File: config.mk
export PLATFORM = ihp-sg13g2
export DESIGN_NAME = matrix_rd_seq_flat
export DESIGN_NICKNAME = d
export VERILOG_FILES = /design/src/rtl/matrix_rd_seq_if.sv /design/src/rtl/matrix_rd_seq.sv /design/src/flat_wrapper.sv
export SDC_FILE = /design/constraint.sdc
export NUM_CORES = 1
export LEC_CHECK = 0
export BUFFER_PORTS_ARGS = -buffer_cell sg13g2_buf_2
export CAP_MARGIN = 20
export CORE_MARGIN = 24
export CORE_UTILIZATION = 45
export CTS_BUF_LIST = sg13g2_buf_8
export DETAILED_ROUTE_END_ITERATION = 10
export PLACE_DENSITY = 0.65
export REMOVE_ABC_BUFFERS = 1
export SLEW_MARGIN = 30
export SYNTH_ARGS = -nofsm -noshare
export SYNTH_HDL_FRONTEND = slang
export SYNTH_SLANG_ARGS = --single-unit
File: constraint.sdc
create_clock -name clk -period 1.57 [get_ports clk]
set_clock_uncertainty 0.05 [all_clocks]
set_input_delay 0.314 -clock clk [delete_from_list [all_inputs] [get_ports clk]]
set_output_delay 0.314 -clock clk [all_outputs]
set_load 0.005 [all_outputs]
File: src/rtl/matrix_rd_seq_if.sv
// Beat-stream bundle between the read sequencer and its downstream consumer.
//   m_data  : beat payload
//   m_valid : beat present
//   m_ready : consumer accepts the beat this cycle
//   m_last  : final beat of a block-read command
// master modport is the producer (sequencer), slave modport the consumer.
interface matrix_rd_seq_if #(
  parameter int unsigned DATA_WIDTH = 64
) ();
  logic [DATA_WIDTH-1:0] m_data;
  logic                  m_valid;
  logic                  m_ready;
  logic                  m_last;

  modport master (
    output m_data,
    output m_valid,
    output m_last,
    input  m_ready
  );

  modport slave (
    input  m_data,
    input  m_valid,
    input  m_last,
    output m_ready
  );
endinterface

File: src/rtl/matrix_rd_seq.sv
// Block-read sequencer for the distributed-RAM matrix buffer.
// Accepts a (base, length) command, walks the buffer read address with wrap-around,
// absorbs the buffer's 2-cycle read latency and streams the words out as valid/ready
// beats with a last flag through a 4-entry FIFO. Reads are only issued while
// in-flight reads plus FIFO occupancy stay below 4, so backpressure never drops data.
//
// Ports:
//   clk, rst_n      : clock, synchronous active-low reset
//   start_i         : command strobe, honoured only when idle
//   base_addr_i     : first word address, reduced modulo ADDR_NUM
//   len_i           : word count, 0 = no-op, clipped to ADDR_NUM
//   busy_o, done_o  : command in progress / one-cycle completion pulse
//   ram_addrb_o     : buffer read address
//   ram_doutb_i     : buffer read data, valid 2 cycles after the address
//   m_axis          : output beat stream (master side)
module matrix_rd_seq #(
  parameter int unsigned DATA_WIDTH = 64,
  parameter int unsigned ADDR_NUM   = 32,
  parameter int unsigned ADNW       = 6
) (
  input  logic                  clk,
  input  logic                  rst_n,
  input  logic                  start_i,
  input  logic [ADNW-1:0]       base_addr_i,
  input  logic [ADNW-1:0]       len_i,
  output logic                  busy_o,
  output logic                  done_o,
  output logic [ADNW-1:0]       ram_addrb_o,
  input  logic [DATA_WIDTH-1:0] ram_doutb_i,
  matrix_rd_seq_if.master       m_axis
);

  localparam int FifoDepth = 4;
  localparam logic [ADNW-1:0] AddrNum = ADNW'(ADDR_NUM);
  localparam logic [ADNW-1:0] AddrMax = ADNW'(ADDR_NUM - 1);

  typedef enum logic [1:0] {StIdle, StIssue, StDrain} state_e;

  state_e                state_q;
  logic [ADNW-1:0]       addr_q;
  logic [ADNW-1:0]       remaining_q;
  logic                  busy_q;
  logic                  done_q;
  // Valid/last pipeline mirroring the buffer's read latency.
  logic [1:0]            pipe_vld_q;
  logic [1:0]            pipe_last_q;
  logic [DATA_WIDTH-1:0] fifo_data_q [FifoDepth];
  logic                  fifo_last_q [FifoDepth];
  logic [1:0]            wr_ptr_q;
  logic [1:0]            rd_ptr_q;
  logic [2:0]            count_q;

  logic [ADNW-1:0] base_mod;
  logic [ADNW-1:0] len_eff;
  logic [2:0]      credit_used;
  logic            issue;
  logic            fifo_wr;
  logic            fifo_rd;
  logic            last_hs;

  always_comb begin
    base_mod    = base_addr_i % AddrNum;
    len_eff     = (len_i > AddrNum) ? AddrNum : len_i;
    // The stage-2 read is being written this cycle; it still holds its credit.
    credit_used = count_q + {2'b00, pipe_vld_q[0]} + {2'b00, pipe_vld_q[1]};
    issue       = (state_q == StIssue) && (credit_used < 3'd4);
    fifo_wr     = pipe_vld_q[1];
    fifo_rd     = (count_q != 3'd0) && m_axis.m_ready;
    last_hs     = fifo_rd && fifo_last_q[rd_ptr_q];
  end

  always_ff @(posedge clk) begin
    if (!rst_n) begin
      state_q     <= StIdle;
      addr_q      <= '0;
      remaining_q <= '0;
      busy_q      <= 1'b0;
      done_q      <= 1'b0;
      pipe_vld_q  <= '0;
      pipe_last_q <= '0;
      wr_ptr_q    <= '0;
      rd_ptr_q    <= '0;
      count_q     <= '0;
      for (int i = 0; i < FifoDepth; i++) begin
        fifo_data_q[i] <= '0;
        fifo_last_q[i] <= 1'b0;
      end
    end else begin
      done_q      <= 1'b0;
      pipe_vld_q  <= {pipe_vld_q[0], issue};
      pipe_last_q <= {pipe_last_q[0], issue && (remaining_q == ADNW'(1))};

      case (state_q)
        StIdle: begin
          if (start_i && (len_eff != '0)) begin
            state_q     <= StIssue;
            addr_q      <= base_mod;
            remaining_q <= len_eff;
            busy_q      <= 1'b1;
          end
        end
        StIssue: begin
          if (issue) begin
            remaining_q <= remaining_q - ADNW'(1);
            // addr_q is the address presented this cycle; it holds after the final read.
            if (remaining_q == ADNW'(1)) begin
              state_q <= StDrain;
            end else begin
              addr_q <= (addr_q == AddrMax) ? '0 : addr_q + ADNW'(1);
            end
          end
        end
        StDrain: begin
          if (last_hs) begin
            state_q <= StIdle;
            busy_q  <= 1'b0;
            done_q  <= 1'b1;
          end
        end
        default: state_q <= StIdle;
      endcase

      if (fifo_wr) begin
        fifo_data_q[wr_ptr_q] <= ram_doutb_i;
        fifo_last_q[wr_ptr_q] <= pipe_last_q[1];
        wr_ptr_q              <= wr_ptr_q + 2'd1;
      end
      if (fifo_rd) begin
        rd_ptr_q <= rd_ptr_q + 2'd1;
      end
      case ({fifo_wr, fifo_rd})
        2'b10:   count_q <= count_q + 3'd1;
        2'b01:   count_q <= count_q - 3'd1;
        default: count_q <= count_q;
      endcase
    end
  end

  assign busy_o         = busy_q;
  assign done_o         = done_q;
  assign ram_addrb_o    = addr_q;
  assign m_axis.m_data  = fifo_data_q[rd_ptr_q];
  assign m_axis.m_valid = (count_q != 3'd0);
  assign m_axis.m_last  = (count_q != 3'd0) && fifo_last_q[rd_ptr_q];

endmodule

File: src/flat_wrapper.sv
// flat-port wrapper written by rule: the top's interface ports become plain ports
module matrix_rd_seq_flat 
#(
  parameter int unsigned DATA_WIDTH = 64,
  parameter int unsigned ADDR_NUM   = 32,
  parameter int unsigned ADNW       = 6
)
  (clk, rst_n, start_i, base_addr_i, len_i, busy_o, done_o, ram_addrb_o, ram_doutb_i, m_axis_m_data, m_axis_m_valid, m_axis_m_last, m_axis_m_ready);
  matrix_rd_seq_if #(.DATA_WIDTH(DATA_WIDTH)) m_axis_i ();
  input  logic clk;
  input  logic rst_n;
  input  logic start_i;
  input  logic [ADNW-1:0] base_addr_i;
  input  logic [ADNW-1:0] len_i;
  output logic busy_o;
  output logic done_o;
  output logic [ADNW-1:0] ram_addrb_o;
  input  logic [DATA_WIDTH-1:0] ram_doutb_i;
  output wire logic [$bits(m_axis_i.m_data)-1:0] m_axis_m_data;
  output wire logic [$bits(m_axis_i.m_valid)-1:0] m_axis_m_valid;
  output wire logic [$bits(m_axis_i.m_last)-1:0] m_axis_m_last;
  input wire logic [$bits(m_axis_i.m_ready)-1:0] m_axis_m_ready;
  assign m_axis_m_data = m_axis_i.m_data;
  assign m_axis_m_valid = m_axis_i.m_valid;
  assign m_axis_m_last = m_axis_i.m_last;
  assign m_axis_i.m_ready = m_axis_m_ready;
  matrix_rd_seq #(.DATA_WIDTH(DATA_WIDTH), .ADDR_NUM(ADDR_NUM), .ADNW(ADNW)) u_core (.clk(clk), .rst_n(rst_n), .start_i(start_i), .base_addr_i(base_addr_i), .len_i(len_i), .busy_o(busy_o), .done_o(done_o), .ram_addrb_o(ram_addrb_o), .ram_doutb_i(ram_doutb_i), .m_axis(m_axis_i));
endmodule
File: ihp-sg13g2_excerpts/config.mk
# From ihp-sg13g2/config.mk (excerpt)
# The design's config.mk overrides what is set with ?=.
export DONT_USE_CELLS += \
sg13g2_lgcp_1 \
sg13g2_sighold \
sg13g2_slgcp_1 \
sg13g2_dfrbp_2
export CORE_MARGIN ?= 17.5
export PLACE_DENSITY ?= 0.65
export MIN_ROUTING_LAYER    ?= Metal2
export MAX_ROUTING_LAYER    ?= Metal5
File: ihp-sg13g2_excerpts/tech.lef
# From ihp-sg13g2/lef/sg13g2_tech.lef (excerpt)
LAYER Metal2
  TYPE ROUTING ;
  DIRECTION VERTICAL ;
  PITCH 0.48 ;
  WIDTH 0.20 ;
END Metal2
LAYER Metal3
  TYPE ROUTING ;
  DIRECTION HORIZONTAL ;
  PITCH 0.42 ;
  WIDTH 0.20 ;
END Metal3
LAYER Metal4
  TYPE ROUTING ;
  DIRECTION VERTICAL ;
  PITCH 0.48 ;
  WIDTH 0.20 ;
END Metal4
LAYER Metal5
  TYPE ROUTING ;
  DIRECTION HORIZONTAL ;
  PITCH 0.42 ;
  WIDTH 0.20 ;
END Metal5
# From ihp-sg13g2/lef/sg13g2_stdcell.lef (excerpt)
SITE CoreSite
  CLASS CORE ;
  SIZE 0.48 BY 3.78 ;
END CoreSite
File: ihp-sg13g2_excerpts/setRC.tcl
# From ihp-sg13g2/setRC.tcl (excerpt)
# Resistance in kohm and capacitance in pF, per um of wire. Final timing uses extracted values instead.
set_layer_rc -layer Metal2 -resistance 2.53519E-03 -capacitance 1.69121E-04
set_layer_rc -layer Metal3 -resistance 1.54329E-03 -capacitance 1.82832E-04
set_layer_rc -layer Metal4 -resistance 6.31424E-04 -capacitance 1.66454E-04
set_layer_rc -layer Metal5 -resistance 6.84051E-04 -capacitance 8.57431E-05
set_wire_rc -signal -resistance 2.07259E-03 -capacitance 1.73072E-04
set_wire_rc -clock -resistance 2.48603E-03 -capacitance 1.44812E-04
File: ihp-sg13g2_excerpts/cells.lib
/* Parts of the Liberty data used for synthesis and timing (excerpt, values as in the source). It
   holds, for a selection of cell families, the type with the most instances after synthesis of the
   first run. Some cells of the worst setup path after synthesis of the first run are included.
   Delay tables are given for some arcs of that path. Other cells, attributes and tables are
   omitted. */
/* ihp-sg13g2/lib/sg13g2_stdcell_typ_1p20V_25C.lib */
library (sg13g2_stdcell_typ_1p20V_25C) {
  delay_model : table_lookup;
  capacitive_load_unit (1,pf);
  leakage_power_unit : "1pW";
  time_unit : "1ns";
  voltage_unit : "1V";
  nom_temperature : 25;
  nom_voltage : 1.2;
  operating_conditions (sg13g2_stdcell_typ_1p20V_25C) {
    process : 1;
    temperature : 25;
    voltage : 1.2;
  }
  lu_table_template (TIMING_DELAY_7x7ds1) {
    variable_1 : input_net_transition;
    variable_2 : total_output_net_capacitance;
  }
  cell (sg13g2_a21oi_2) {
    area : 14.5152;
    pin (Y) {
      direction : "output";
      function : "!((A1*A2)+B1)";
      max_capacitance : 0.6;
      timing () {
        related_pin : "A2";
        timing_sense : negative_unate;
        timing_type : combinational;
        cell_rise (TIMING_DELAY_7x7ds1) {
          index_1 ("0.0186, 0.0966, 0.174, 0.3294, 0.6408, 1.263, 2.5074");
          index_2 ("0.001, 0.0468, 0.078, 0.1296, 0.216, 0.36, 0.6");
          values ( \
            "0.0509954, 0.185723, 0.276053, 0.425305, 0.674506, 1.09062, 1.78287", \
            "0.0785486, 0.218856, 0.309313, 0.458601, 0.708429, 1.12431, 1.81796", \
            "0.0945351, 0.246691, 0.338073, 0.487466, 0.737381, 1.15398, 1.84574", \
            "0.115043, 0.29586, 0.39299, 0.545452, 0.796008, 1.21197, 1.90491", \
            "0.139365, 0.374467, 0.487033, 0.653668, 0.913164, 1.33236, 2.02566", \
            "0.166534, 0.485578, 0.62723, 0.82579, 1.11708, 1.55978, 2.26214", \
            "0.203125, 0.633946, 0.824522, 1.08217, 1.43557, 1.9471, 2.70491" \
          );
        }
      }
    }
    pin (A1) {
      direction : "input";
      capacitance : 0.00581304;
    }
    pin (A2) {
      direction : "input";
      capacitance : 0.00608028;
    }
    pin (B1) {
      direction : "input";
      capacitance : 0.00564011;
    }
  }
  cell (sg13g2_a22oi_1) {
    area : 10.8486;
    cell_leakage_power : 138.865;
    pin (Y) {
      direction : "output";
      function : "!((A1*A2)+(B1*B2))";
      max_capacitance : 0.3;
    }
    pin (A1) {
      direction : "input";
      capacitance : 0.00310361;
    }
    pin (A2) {
      direction : "input";
      capacitance : 0.00309569;
    }
    pin (B1) {
      direction : "input";
      capacitance : 0.00303787;
    }
    pin (B2) {
      direction : "input";
      capacitance : 0.00301539;
    }
  }
  cell (sg13g2_buf_4) {
    area : 14.5152;
    pin (X) {
      direction : "output";
      function : "A";
      max_capacitance : 1.2;
      timing () {
        related_pin : "A";
        timing_sense : positive_unate;
        timing_type : combinational;
        cell_rise (TIMING_DELAY_7x7ds1) {
          index_1 ("0.0186, 0.0966, 0.174, 0.3294, 0.6408, 1.263, 2.5074");
          index_2 ("0.001, 0.0936, 0.156, 0.2592, 0.432, 0.72, 1.2");
          values ( \
            "0.0708627, 0.146472, 0.190494, 0.262318, 0.382614, 0.582578, 0.915767", \
            "0.112562, 0.189354, 0.233147, 0.305124, 0.425221, 0.625319, 0.958699", \
            "0.142069, 0.221334, 0.264958, 0.336668, 0.456993, 0.657009, 0.989728", \
            "0.186016, 0.270647, 0.313167, 0.384914, 0.504516, 0.704125, 1.03711", \
            "0.250398, 0.343617, 0.387176, 0.458528, 0.576566, 0.774763, 1.10751", \
            "0.343592, 0.452729, 0.497676, 0.567669, 0.685707, 0.882699, 1.21466", \
            "0.476174, 0.609273, 0.659483, 0.731131, 0.84833, 1.04444, 1.3752" \
          );
        }
      }
    }
    pin (A) {
      direction : "input";
      capacitance : 0.00370215;
    }
  }
  cell (sg13g2_dfrbpq_1) {
    area : 48.9888;
    cell_leakage_power : 510.516;
    pin (Q) {
      direction : "output";
      function : "IQ";
      max_capacitance : 0.3;
    }
    pin (CLK) {
      direction : "input";
      capacitance : 0.00276968;
    }
    pin (D) {
      direction : "input";
      capacitance : 0.00141962;
    }
    pin (RESET_B) {
      direction : "input";
      capacitance : 0.00508666;
    }
    ff (IQ,IQN) {
      clear : "RESET_B'";
      clocked_on : "CLK";
      next_state : "D";
    }
  }
  cell (sg13g2_inv_1) {
    area : 5.4432;
    cell_leakage_power : 63.0032;
    pin (Y) {
      direction : "output";
      function : "!(A)";
      max_capacitance : 0.3;
    }
    pin (A) {
      direction : "input";
      capacitance : 0.00286745;
    }
  }
  cell (sg13g2_nand2_1) {
    area : 7.2576;
    cell_leakage_power : 81.2456;
    pin (Y) {
      direction : "output";
      function : "!(A*B)";
      max_capacitance : 0.3;
    }
    pin (A) {
      direction : "input";
      capacitance : 0.00288593;
    }
    pin (B) {
      direction : "input";
      capacitance : 0.00297812;
    }
  }
  cell (sg13g2_o21ai_1) {
    area : 9.072;
    cell_leakage_power : 126.64;
    pin (Y) {
      direction : "output";
      function : "!((A1+A2)*B1)";
      max_capacitance : 0.3;
      timing () {
        related_pin : "A1";
        timing_sense : negative_unate;
        timing_type : combinational;
        cell_fall (TIMING_DELAY_7x7ds1) {
          index_1 ("0.0186, 0.0966, 0.174, 0.3294, 0.6408, 1.263, 2.5074");
          index_2 ("0.001, 0.0234, 0.039, 0.0648, 0.108, 0.18, 0.3");
          values ( \
            "0.0463427, 0.141384, 0.206096, 0.312835, 0.491527, 0.788969, 1.28459", \
            "0.0732122, 0.176555, 0.241735, 0.348663, 0.527427, 0.824863, 1.32033", \
            "0.089886, 0.206298, 0.274053, 0.382101, 0.560917, 0.858647, 1.35448", \
            "0.11147, 0.254549, 0.329951, 0.444608, 0.626838, 0.925009, 1.42063", \
            "0.137592, 0.328458, 0.419869, 0.550991, 0.749079, 1.05726, 1.55546", \
            "0.166737, 0.433131, 0.552685, 0.716619, 0.949946, 1.29328, 1.81636", \
            "0.199399, 0.565233, 0.732938, 0.954609, 1.25187, 1.66783, 2.264" \
          );
        }
      }
    }
    pin (A1) {
      direction : "input";
      capacitance : 0.00337155;
    }
    pin (A2) {
      direction : "input";
      capacitance : 0.0033406;
    }
    pin (B1) {
      direction : "input";
      capacitance : 0.00320963;
    }
  }
}
Cells and area after synthesis of the first run, for the excerpt's cell types
{"cell": "dfrbpq_1", "count": 289, "total_area_um2": 14157.8}
{"cell": "nand2_1", "count": 275, "total_area_um2": 1995.8}
{"cell": "o21ai_1", "count": 228, "total_area_um2": 2068.4}
{"cell": "inv_1", "count": 141, "total_area_um2": 767.5}
{"cell": "a22oi_1", "count": 68, "total_area_um2": 737.7}
{"cell": "buf_4", "count": 8, "total_area_um2": 116.1}
{"cell": "a21oi_2", "count": 2, "total_area_um2": 29.0}
{"cell": "other types (32)", "count": 344, "total_area_um2": 5294.4}
{"cell": "all cells", "count": 1355, "total_area_um2": 25166.8}

Worst setup path after synthesis of the first run, arc by arc
Ideal clock, no wire load.
{"block": "synth_launch", "kind": "input-to-reg", "input_arrival_ns": 0.3140}
{"cell": "buf_16", "arc": "A to X", "edge_in_out": "fall to fall", "in_slew_ns": 0.0000, "load_cap_pF": 0.0218, "arc_delay_ns": 0.0580}
{"cell": "nor4_2", "arc": "D to Y", "edge_in_out": "fall to rise", "in_slew_ns": 0.0195, "load_cap_pF": 0.0093, "arc_delay_ns": 0.1127}
{"cell": "a21oi_2", "arc": "A2 to Y", "edge_in_out": "rise to fall", "in_slew_ns": 0.1385, "load_cap_pF": 0.0058, "arc_delay_ns": 0.0904}
{"cell": "a221oi_1", "arc": "A2 to Y", "edge_in_out": "fall to rise", "in_slew_ns": 0.0502, "load_cap_pF": 0.0039, "arc_delay_ns": 0.1564}
{"cell": "buf_4", "arc": "A to X", "edge_in_out": "rise to rise", "in_slew_ns": 0.1203, "load_cap_pF": 0.0306, "arc_delay_ns": 0.1464}
{"cell": "buf_16", "arc": "A to X", "edge_in_out": "rise to rise", "in_slew_ns": 0.0508, "load_cap_pF": 0.0360, "arc_delay_ns": 0.0785}
{"cell": "o21ai_1", "arc": "A1 to Y", "edge_in_out": "rise to fall", "in_slew_ns": 0.0244, "load_cap_pF": 0.0060, "arc_delay_ns": 0.0696}
{"cell": "a21oi_2", "arc": "A2 to Y", "edge_in_out": "fall to rise", "in_slew_ns": 0.0587, "load_cap_pF": 0.0014, "arc_delay_ns": 0.0664}
{"block": "synth_capture", "arrival_time_ns": 1.0923, "t_required_ns": 1.3954, "setup_slack_ns": 0.3030}

==> results of run 1 <==
-- flip-flops by register name, summed over array words and instances, names as in the netlist, named ones only --
| signal | count |
|---|---|
| u_core.busy_o | 1 |
| u_core.count_q | 3 |
| u_core.done_o | 1 |
| u_core.fifo_data_q | 256 |
| u_core.fifo_last_q | 4 |
| u_core.pipe_last_q | 2 |
| u_core.pipe_vld_q | 2 |
| u_core.ram_addrb_o | 6 |
| u_core.rd_ptr_q | 2 |
| u_core.remaining_q | 6 |
| u_core.state_q | 2 |
| u_core.wr_ptr_q | 2 |
-- through the flow --
step / cells / total power, W
4_1_cts: 1916 / 0.0172
3_5_place_dp: 1865 / 0.0130
5_1_grt: 1916 / 0.0176
6_report: 1916 / 0.0171
3_3_place_gp: 1863 / 0.0129
2_1_floorplan: 1528 / 0.0126
-- Yosys cell counts (all sizes together) (2+ instances only) --
| library cell | count |
|---|---|
| or4 | 2 |
| dfrbpq | 289 |
| nor3 | 8 |
| and2 | 13 |
| nand3b | 2 |
| a21o | 5 |
| or2 | 4 |
| mux4 | 65 |
| a21oi | 14 |
| nor2 | 18 |
| o21ai | 228 |
| xnor2 | 5 |
| or3 | 3 |
| nand3 | 70 |
| xor2 | 3 |
| nand2b | 3 |
| nand2 | 275 |
| inv | 143 |
| a22oi | 68 |
| buf | 114 |
| nor2b | 6 |
| a221oi | 5 |
| nor4 | 6 |
| nand4 | 2 |
-- repair_timing --
action | CTS | global route
gates resized for setup | 17 | 12
setup buffers | 0 | 0
endpoints found under the setup margin | 53 | 46
-- layout make-up --
type | instances | area, µm²
fill | 2916 | 24100
sequential | 289 | 14200
multi-input combinational | 807 | 9010
timing repair buffer | 337 | 3170
tie | 289 | 2100
clock buffer | 49 | 1160
inverter | 143 | 782
clock inverter | 2 | 23.6
-- cells by family after synthesis --
family	Yosys count	synth area share
buffers and inverters	258	0.0794
multiplexers	66	0.0991
other	1	0.000288
AO/OA/AOI/OAI	320	0.122
AND/OR/NAND/NOR	413	0.132
flip-flops	289	0.563
XOR/XNOR	8	0.00461
-- power by group through the flow --
| stage | registers [W] | clock network (W) | logic [W] |
|---|---|---|---|
| 6_report | 0.0103 | 0.00418 | 0.00266 |
| 4_1_cts | 0.0103 | 0.00425 | 0.00264 |
| 5_1_grt | 0.0103 | 0.00452 | 0.00282 |
| 2_1_floorplan | 0.0106 | 0 | 0.00200 |
| 3_3_place_gp | 0.0104 | 0 | 0.00258 |
| 3_5_place_dp | 0.0104 | 0 | 0.00259 |
-- per-layer routing --
layer,global-route usage,vias up
Metal1,-,5739
Metal2,0.185,4729
Metal3,0.130,83
Metal4,0,2
Metal5,0,-
-- critical path: cells and delay by family, from the launching register on --
kind / cells / cell delay [ns]
buffers and inverters: 3 / 0.35
DFF: 1 / 0.21
muxes: 1 / 0.29
-- how the worst max path moves through the flow --
stage / start / endpoint / cells past startpoint / slack (ns)
2_1_floorplan: rst_n / u_core.fifo_data_q[2][0]$_SDFFCE_PN0P_ / 4 / -3.32
3_3_place_gp: rst_n / u_core.fifo_data_q[1][46]$_SDFFCE_PN0P_ / 8 / 0.02
3_5_place_dp: rst_n / u_core.fifo_data_q[2][50]$_SDFFCE_PN0P_ / 10 / -0.20
4_1_cts: flop / m_axis_m_data[24] / 4 / -0.0009
5_1_grt: u_core.pipe_vld_q[1]$_SDFF_PN0_ / u_core.fifo_data_q[1][55]$_SDFFCE_PN0P_ / 8 / -0.007
6_report: flop / m_axis_m_data[5] / 4 / 0.07
==> results by group, run 1 <==
Routing
  – Metal3 WL: about 22 mm
  – DRC violations left: 0
  – Average wire per standard cell: 25.5 µm
  – DR top layer: Metal5
  – WL final: 48.9 mm
  – Post-DR vias/cell: roughly 5.5
  – Metal4 Wirelength: 299 µm
  – Vias post-DR: 10.6k
  – Detail Route Antenna Nets: 0
  – DRT Metal2 WL: 26.4 mm
  – Initial drt markers: 401
  – DR pass1 iterations: 5

STA
  – Setup ws final: about 0.07 ns
  – Max-fanout violation count: 0
  – WHS: 0.160 ns
  – Max transition margin: 0.891
  – Setup TNS Final: 0 ns
  – Final setup fails: 0
  – Min cycle time layout: about 1.5 ns
  – Hold Violations, Final: 0
  – RSZ-0062 raised after global routing: yes
  – Fin crit share: 0.955
  – Slew Viols, Final: 0
  – Worst-margin pin slew: 0.273 ns
  – FMAX: roughly 670 MHz

Synthesis
  – Netlist cell types: 39
  – Cell taking the most area after synthesis: dfrbpq_1
  – Primary FF master, synth: dfrbpq_1
  – Yosys reg bits: between 200 and 300
  – Synthesis Warnings: 1
  – Synth Instances: 1355
  – Register area share after synthesis: 0.563
  – Synth Area per Inst: 18.6 µm²
  – Area contributors post-synth: dfrbpq_1 (56%), mux4_1 (9.8%), o21ai_1 (8.2%)
  – Syn Std Cell Area: 25200 µm²
  – Yosys top cell area share: 0.563

Critical path
  – WS Path Type: flop to output port
  – R2R Path Start: u_core.pipe_vld_q[1]$_SDFF_PN0_
  – Max incr delay on CP: 0.29 ns
  – Worst R2R End: u_core.fifo_data_q[2][50]$_SDFFCE_PN0P_
  – Critical Path RT: around 1.2 ns
  – CP endpoint kind: output port
  – Reg2Reg Depth: 10
  – Startpoint Class: flop
  – Worst path cell trace: buf_8, buf_4, mux4_1, buf_2
  – CP max FO: 7
  – R2R setup slack: 0.11 ns
  – Worst Path Arrival: about 1.1 ns
  – Slowest cell on crit path: mux4_1

Die
  – Std-Cell Rows: a little over 60
  – Die Width: 285 µm
  – Die Height: about 280 µm
  – Die area: 80900 µm²
  – Initial Util: 0.462
  – Well tap count: 0
  – # IOs: 154
  – Core area: 54500 µm²

Global routing
  – Antenna violations before repair: 0
  – GR Overflow Total: 0
  – First-pass GRT wire length: between 70 and 80 mm
  – Total global-route track usage: 0.0775
  – Largest net degree at the start of global routing: 9
  – Vias in the first global route: ~11k

Final layout
  – Commonest cells after routing, fill and taps aside: dfrbpq_1 (289), tiehi (289), nand2_1 (275)
  – Share of post-route cells with drive strength above 1: 0.142
  – Net count reported at finish: 1993
  – N_diodes: 0
  – Final core utilization: 0.558
  – Area Growth Syn to Fin: 20.8%
  – Final instance area: 30400 µm²

Placed design
  – Port bufs: 152
  – Placed cell area: 29100 µm²
  – Place WS: -0.203 ns
  – Post-DP HPWL: 37.7 mm
  – Gp weighted congestion: between 0.5 and 0.6

Run status
  – Status: complete, no violations

Clock tree
  – TritonCTS clock tree: built
  – Clock sinks: 289
  – CTS Hold Buffers Added: 0
  – Clock-pin slew on the worst setup and hold paths: 0.03 ns
  – Clock buffer depth: 3
  – Clock latency on the worst-skew pair: about 0.28 ns
  – Cts bufs inserted: 46
  – Htree depth: 3
  – Clock root cell: buf_8

Power
  – Switch share: 0.170
  – Worst VDD drop: 9.43 mV
  – Combinational Power Share: 0.156
  – Internal power: 0.0142 W
  – Pwr/cell area: 563 nW/µm²
  – Leakage power: 1660 nW
  – NetSw: 0.00291 W
  – Clock power frac: 0.244
  – Seq pwr share: 0.600

Min path
  – Hold Crit Depth: 3
  – Hold EP: u_core.fifo_data_q[1][19]$_SDFFCE_PN0P_
  – Hold Path Class: primary input to flop
  – Hold Path Origin: ram_doutb_i[19]

Run
  – Max-cap violation count: 0
Note: power is estimated with default switching activity, not from simulation.
==> run 2, diff against run 1 <==
--- a/config.mk
+++ b/config.mk
@@ -7,11 +7,13 @@
 export LEC_CHECK = 0
 export BUFFER_PORTS_ARGS = -buffer_cell sg13g2_buf_2
 export CAP_MARGIN = 20
+export CELL_PAD_IN_SITES_DETAIL_PLACEMENT = 1
+export CELL_PAD_IN_SITES_GLOBAL_PLACEMENT = 1
 export CORE_MARGIN = 24
 export CORE_UTILIZATION = 45
 export CTS_BUF_LIST = sg13g2_buf_8
 export DETAILED_ROUTE_END_ITERATION = 10
-export PLACE_DENSITY = 0.65
+export PLACE_DENSITY_LB_ADDON = 0.1
 export REMOVE_ABC_BUFFERS = 1
 export SLEW_MARGIN = 30
 export SYNTH_ARGS = -nofsm -noshare
==> results by group, run 2 (synthesis gave the netlist of run 1 again) <==
Clock tree
  – Clock sinks: 289 (unchanged)
  – Clock latency on the worst-skew pair: 0.29 ns (about the same)
  – Cts bufs inserted: 46 (unchanged)
  – Htree depth: 3 (unchanged)
  – Clock root cell: buf_8
  – Clock-pin slew on the worst setup and hold paths: 0.03 ns (about the same)
  – Clock buffer depth: 3 (unchanged)
  – TritonCTS clock tree: built

Final layout
  – Commonest cells after routing, fill and taps aside: tiehi (289), dfrbpq_1 (286), nand2_1 (275)
  – Max FFs per register: 256 (unchanged)
  – N_diodes: 0 (unchanged)
  – Area Growth Syn to Fin: 21.4%
  – Share of post-route cells with drive strength above 1: 0.152 (+0.00988)
  – Net count reported at finish: 2000 (+0.35%)
  – Biggest register: u_core.fifo_data_q
  – Most common cell after layout, fill and taps aside: tiehi

STA
  – Setup ws final: 0.103 ns (+0.0321 ns)
  – Min cycle time layout: 1.47 ns (-0.0321 ns)
  – Worst-margin pin slew: 0.260 ns (-0.0132 ns)
  – Final setup fails: 0 (unchanged)
  – Max-fanout violation count: 0 (unchanged)
  – RSZ-0062 raised after global routing: no
  – Slew Viols, Final: 0 (unchanged)
  – Max transition margin: 0.896 (+0.00528)
  – Hold Violations, Final: 0 (unchanged)
  – WHS: 0.161 ns (+0.000706 ns)
  – Fin crit share: 0.935 (-0.0205)
  – FMAX: 681 MHz (+2.2%)

Placed design
  – Place WS: 0.0263 ns (+0.229 ns)
  – Gp weighted congestion: 0.515 (-2.6%)
  – Port bufs: 152 (unchanged)
  – Post-DP HPWL: 41.2 mm (+9.4%)

Die
  – Die Width: 285 µm (unchanged)
  – Well tap count: 0 (unchanged)
  – # IOs: 154 (unchanged)
  – Core area: 54500 µm² (unchanged)
  – Std-Cell Rows: 61 (unchanged)
  – Initial Util: 0.462 (unchanged)
  – Die Height: 285 µm (unchanged)
  – Die area: 80900 µm² (unchanged)

Critical path
  – WS Path Type: flop to output port
  – CP endpoint kind: output port
  – R2R Path Start: u_core.pipe_vld_q[1]$_SDFF_PN0_
  – Critical Path RT: 1.21 ns (about the same)
  – Startpoint Class: flop
  – CP max FO: 8 (+1)
  – Worst Path Arrival: 1.10 ns (-0.04 ns)

Routing
  – Initial drt markers: 443 (+10%)
  – Vias post-DR: 10.6k (+0.52%)
  – Post-DR vias/cell: 5.52 (+0.16%)
  – Average wire per standard cell: 27.3 µm (+7.1%)
  – DR pass1 iterations: 4 (-1)
  – WL final: 52.5 mm (+7.5%)
  – Detail Route Antenna Nets: 0 (unchanged)
  – DRC violations left: 0 (unchanged)

Min path
  – Hold Path Class: primary input to flop
  – Hold Path Origin: ram_doutb_i[60]

Global routing
  – Total global-route track usage: 0.0847 (+0.00721)
  – Largest net degree at the start of global routing: 9 (unchanged)
  – First-pass GRT wire length: 82.0 mm (+9.1%)
  – GR Overflow Total: 0 (unchanged)
  – Antenna violations before repair: 0 (unchanged)
  – Vias in the first global route: 11.8k (+6.4%)

Power
  – Worst VDD drop: 12.7 mV (+34%)
  – Leakage power: 1470 nW (-11%)
  – Pwr/cell area: 563 nW/µm² (about the same)

Run status
  – Status: complete, no violations

Run
  – Max-cap violation count: 0 (unchanged)
-- run 2: cell types whose count changed in the layout (fill, tap and decap cells not counted), sizes merged --
cell | before | now
buf | 386 | 393
-- run 2: report_power, final --
group / switching (W) / internal [W] / total, W
combinational: 0.000965 / 0.00175 / 0.00272
clock: 0.00188 / 0.00231 / 0.00420
sequential: 0.000106 / 0.0102 / 0.0103
total: 0.00295 / 0.0142 / 0.0172
-- run 2: area by class of cell --
class                   instances  area (µm²)
clock inverters                 2        23.6
repair buffers                344        3320
tie cells                     289        2100
inverters                     143         782
fillers                      3544       23900
flip-flops and latches        289       14200
multi-input cells             807        9010
clock buffers                  49        1160
-- run 2: path summary, 6_finish.rpt --
path                                             endpoint  slack (ns)  depth (start not counted)
setup reg to reg  u_core.fifo_data_q[2][30]$_SDFFCE_PN0P_        0.15                          8
setup / recovery                        m_axis_m_data[35]        0.10                          4
hold reg to reg        u_core.ram_addrb_o[5]$_SDFFE_PN0P_        0.22                          2
hold / removal    u_core.fifo_data_q[2][60]$_SDFFCE_PN0P_        0.16                          3
-- run 2: per-layer routing --
layer	global-route usage	wire length, µm	part of all wire	vias up
Metal1	-	-	-	5771
Metal2	0.209	29000	0.55	4781
Metal3	0.137	23200	0.44	56
Metal4	0.000106	340	0.0065	0
Metal5	0	0	0	-
-- run 2: through the flow --
stage                      util  instances  setup TNS [ns]  power, W  cell area, µm²
after floorplan               -       1528         -589.95    0.0126           26000
after global placement    0.536       1869               0    0.0130           29200
after detailed placement  0.536       1869               0    0.0130           29200
after CTS                 0.559       1920               0    0.0172           30400
after global routing      0.561       1923               0    0.0177           30600
final                     0.561       1923               0    0.0172           30600
-- run 2: repair_timing --
item	4_1_cts	5_1_grt
resized for setup	14	9
hold buffers	0	0
setup endpoints to repair	60	36
setup buffers	0	3
-- run 2: critical path, cell delays in order, from the launching register on --
cell and delay (ns):
dfrbpq_2 0.22, buf_8 0.12, buf_8 0.12, mux4_1 0.26, buf_2 0.10
==> run 3, diff against run 2 <==
--- a/config.mk
+++ b/config.mk
@@ -13,7 +13,7 @@
 export CORE_UTILIZATION = 45
 export CTS_BUF_LIST = sg13g2_buf_8
 export DETAILED_ROUTE_END_ITERATION = 10
-export PLACE_DENSITY_LB_ADDON = 0.1
+export PLACE_DENSITY = 0.86
 export REMOVE_ABC_BUFFERS = 1
 export SLEW_MARGIN = 30
 export SYNTH_ARGS = -nofsm -noshare
==> results by group, run 3 (synthesis gave the netlist of run 1 again) <==
STA
  – WHS: 0.158 ns (-0.00267 ns)
  – RSZ-0062 raised after global routing: yes
  – Slew Viols, Final: 0 (unchanged)
  – Fin crit share: 0.939 (+0.00397)
  – Max-fanout violation count: 0 (unchanged)
  – Final setup fails: 0 (unchanged)
  – Max transition margin: 0.888 (-0.00874)
  – Worst-margin pin slew: 0.282 ns (+0.0219 ns)
  – Setup ws final: 0.0963 ns (-0.00623 ns)
  – Min cycle time layout: 1.47 ns (+0.00623 ns)
  – FMAX: 679 MHz (-0.42%)
  – Hold Violations, Final: 0 (unchanged)

Final layout
  – Area Growth Syn to Fin: 21.5% (about the same)
  – N_diodes: 0 (unchanged)
  – Biggest register: u_core.fifo_data_q
  – Net count reported at finish: 1996 (-0.20%)
  – Max FFs per register: 256 (unchanged)
  – Share of post-route cells with drive strength above 1: 0.149 (-0.00333)
  – Most common cell after layout, fill and taps aside: tiehi
  – Finished Layout Cells: 1919 (-0.21%)
  – Commonest cells after routing, fill and taps aside: tiehi (289), dfrbpq_1 (288), nand2_1 (275)
  – Final instance area: 30600 µm² (about the same)

Placed design
  – Port bufs: 152 (unchanged)
  – Post-DP HPWL: 43.0 mm (+4.2%)
  – Gp weighted congestion: 0.520 (+1.0%)
  – Placed cell count: 1865 (-0.21%)
  – Placed cell area: 29200 µm² (-0.12%)
  – Place WS: 0.0822 ns (+0.0559 ns)

Min path
  – Hold Path Class: primary input to flop

Die
  – # IOs: 154 (unchanged)
  – Core area: 54500 µm² (unchanged)
  – Well tap count: 0 (unchanged)
  – Initial Util: 0.462 (unchanged)
  – Std-Cell Rows: 61 (unchanged)
  – Die Width: 285 µm (unchanged)
  – Die area: 80900 µm² (unchanged)
  – Die Height: 285 µm (unchanged)

Critical path
  – Worst path cell trace: buf_8, buf_8, mux4_1, buf_2
  – CP endpoint kind: output port
  – Slowest cell on crit path: mux4_1
  – Buf/Inv on CP: 3 (unchanged)
  – Worst Path Arrival: 1.11 ns (about the same)
  – WS Path Type: flop to output port
  – Critical path's top delay family: buffers and inverters
  – Startpoint Class: flop
  – Max incr delay on CP: 0.26 ns (about the same)
  – Critical Path RT: 1.21 ns (about the same)
  – R2R setup slack: 0.16 ns (about the same)
  – CP max FO: 8 (unchanged)
  – Most frequent CP cell: buf_8

Routing
  – Vias post-DR: 10.9k (+2.3%)
  – Initial drt markers: 616 (+39%)
  – DRT Metal2 WL: 31.9 mm (+10%)
  – Metal4 Wirelength: 993 µm (+190%)
  – DR pass1 iterations: 4 (unchanged)
  – Metal3 WL: 23.0 mm (-0.85%)
  – Detail Route Antenna Nets: 0 (unchanged)
  – Average wire per standard cell: 29.1 µm (+6.6%)
  – WL final: 55.9 mm (+6.4%)
  – Post-DR vias/cell: 5.66 (+2.5%)
  – DRC violations left: 0 (unchanged)

Run status
  – Status: complete, no violations

Global routing
  – GR Overflow Total: 0 (unchanged)
  – Antenna violations before repair: 0 (unchanged)
  – Largest net degree at the start of global routing: 9 (unchanged)
  – First-pass GRT wire length: 85.6 mm (+4.5%)
  – Total global-route track usage: 0.0889 (+0.00414)
  – Vias in the first global route: 11.8k (-0.52%)

Clock tree
  – Clock root cell: buf_8
  – Htree depth: 3 (unchanged)
  – Clock-pin slew on the worst setup and hold paths: 0.03 ns (about the same)
  – Clock latency on the worst-skew pair: 0.29 ns (about the same)
  – Clock buffer depth: 3 (unchanged)
  – Clock sinks: 289 (unchanged)
  – Cts bufs inserted: 46 (unchanged)
  – TritonCTS clock tree: built

Power
  – Leakage power: 1460 nW (-1.2%)
  – Total Power: 0.0174 W (+0.94%)
  – Pwr/cell area: 568 nW/µm² (+0.88%)
  – Worst VDD drop: 13.3 mV (+5.0%)

Run
  – Max-cap violation count: 0 (unchanged)
## run 3: cell count changes in the layout (fill, tap and decap cells not counted), sizes merged
cell,before,now
buf,393,389
## run 3: metal layers
metal   GRT usage  share of wire  vias to the layer above
Metal4   0.000898          0.018                        2
Metal3      0.132           0.41                      141
Metal5          0       0.000072                        -
Metal1          -              -                     5757
Metal2      0.234           0.57                     4952
## run 3: cell type report
| type | instances | area, µm² |
|---|---|---|
| Clock buffer | 49 | 1160 |
| Inverter | 143 | 782 |
| Fill cell | 3588 | 23900 |
| Multi-Input combinational cell | 807 | 9010 |
| Clock inverter | 2 | 23.6 |
| Sequential cell | 289 | 14200 |
| Tie cell | 289 | 2100 |
| Timing Repair Buffer | 340 | 3340 |
## run 3: worst paths after layout
check | startpoint | to | cells past startpoint
worst max-delay path | flop | m_axis_m_data[40] | 4
worst min-delay path | ram_doutb_i[18] | u_core.fifo_data_q[2][18]$_SDFFCE_PN0P_ | 3
worst max register to register | u_core.pipe_vld_q[1]$_SDFF_PN0_ | u_core.fifo_data_q[2][19]$_SDFFCE_PN0P_ | 8
worst min register to register | u_core.pipe_last_q[0]$_SDFF_PN0_ | u_core.pipe_last_q[1]$_SDFF_PN0_ | 1
## run 3: what timing repair did
action                                  CTS  global route
setup buffers                             1             2
endpoints found under the setup margin   43            38
hold buffers                              0             0
gates resized for setup                  13            12
pin swaps                                 0             0
## run 3: power by group
group          switching (W)  internal (W)
registers           0.000107        0.0102
logic                0.00101       0.00183
clock network        0.00192       0.00232
## run 3: worst register-to-register path: cells and delay by family (launching register included)
family | cells | stage delay, ns
compound gates | 1 | 0.05
simple gates | 3 | 0.30
flops | 1 | 0.27
buf+inv | 4 | 0.61
## run 3: stage by stage
| stage | TNS, ns | util |
|---|---|---|
| 4_1_cts | -0.0292 | 0.559 |
| 5_1_grt | -0.00212 | 0.561 |
| 2_1_floorplan | -589.95 | - |
| 3_3_place_gp | 0 | 0.536 |
| 3_5_place_dp | 0 | 0.536 |
| 6_report | 0 | 0.561 |
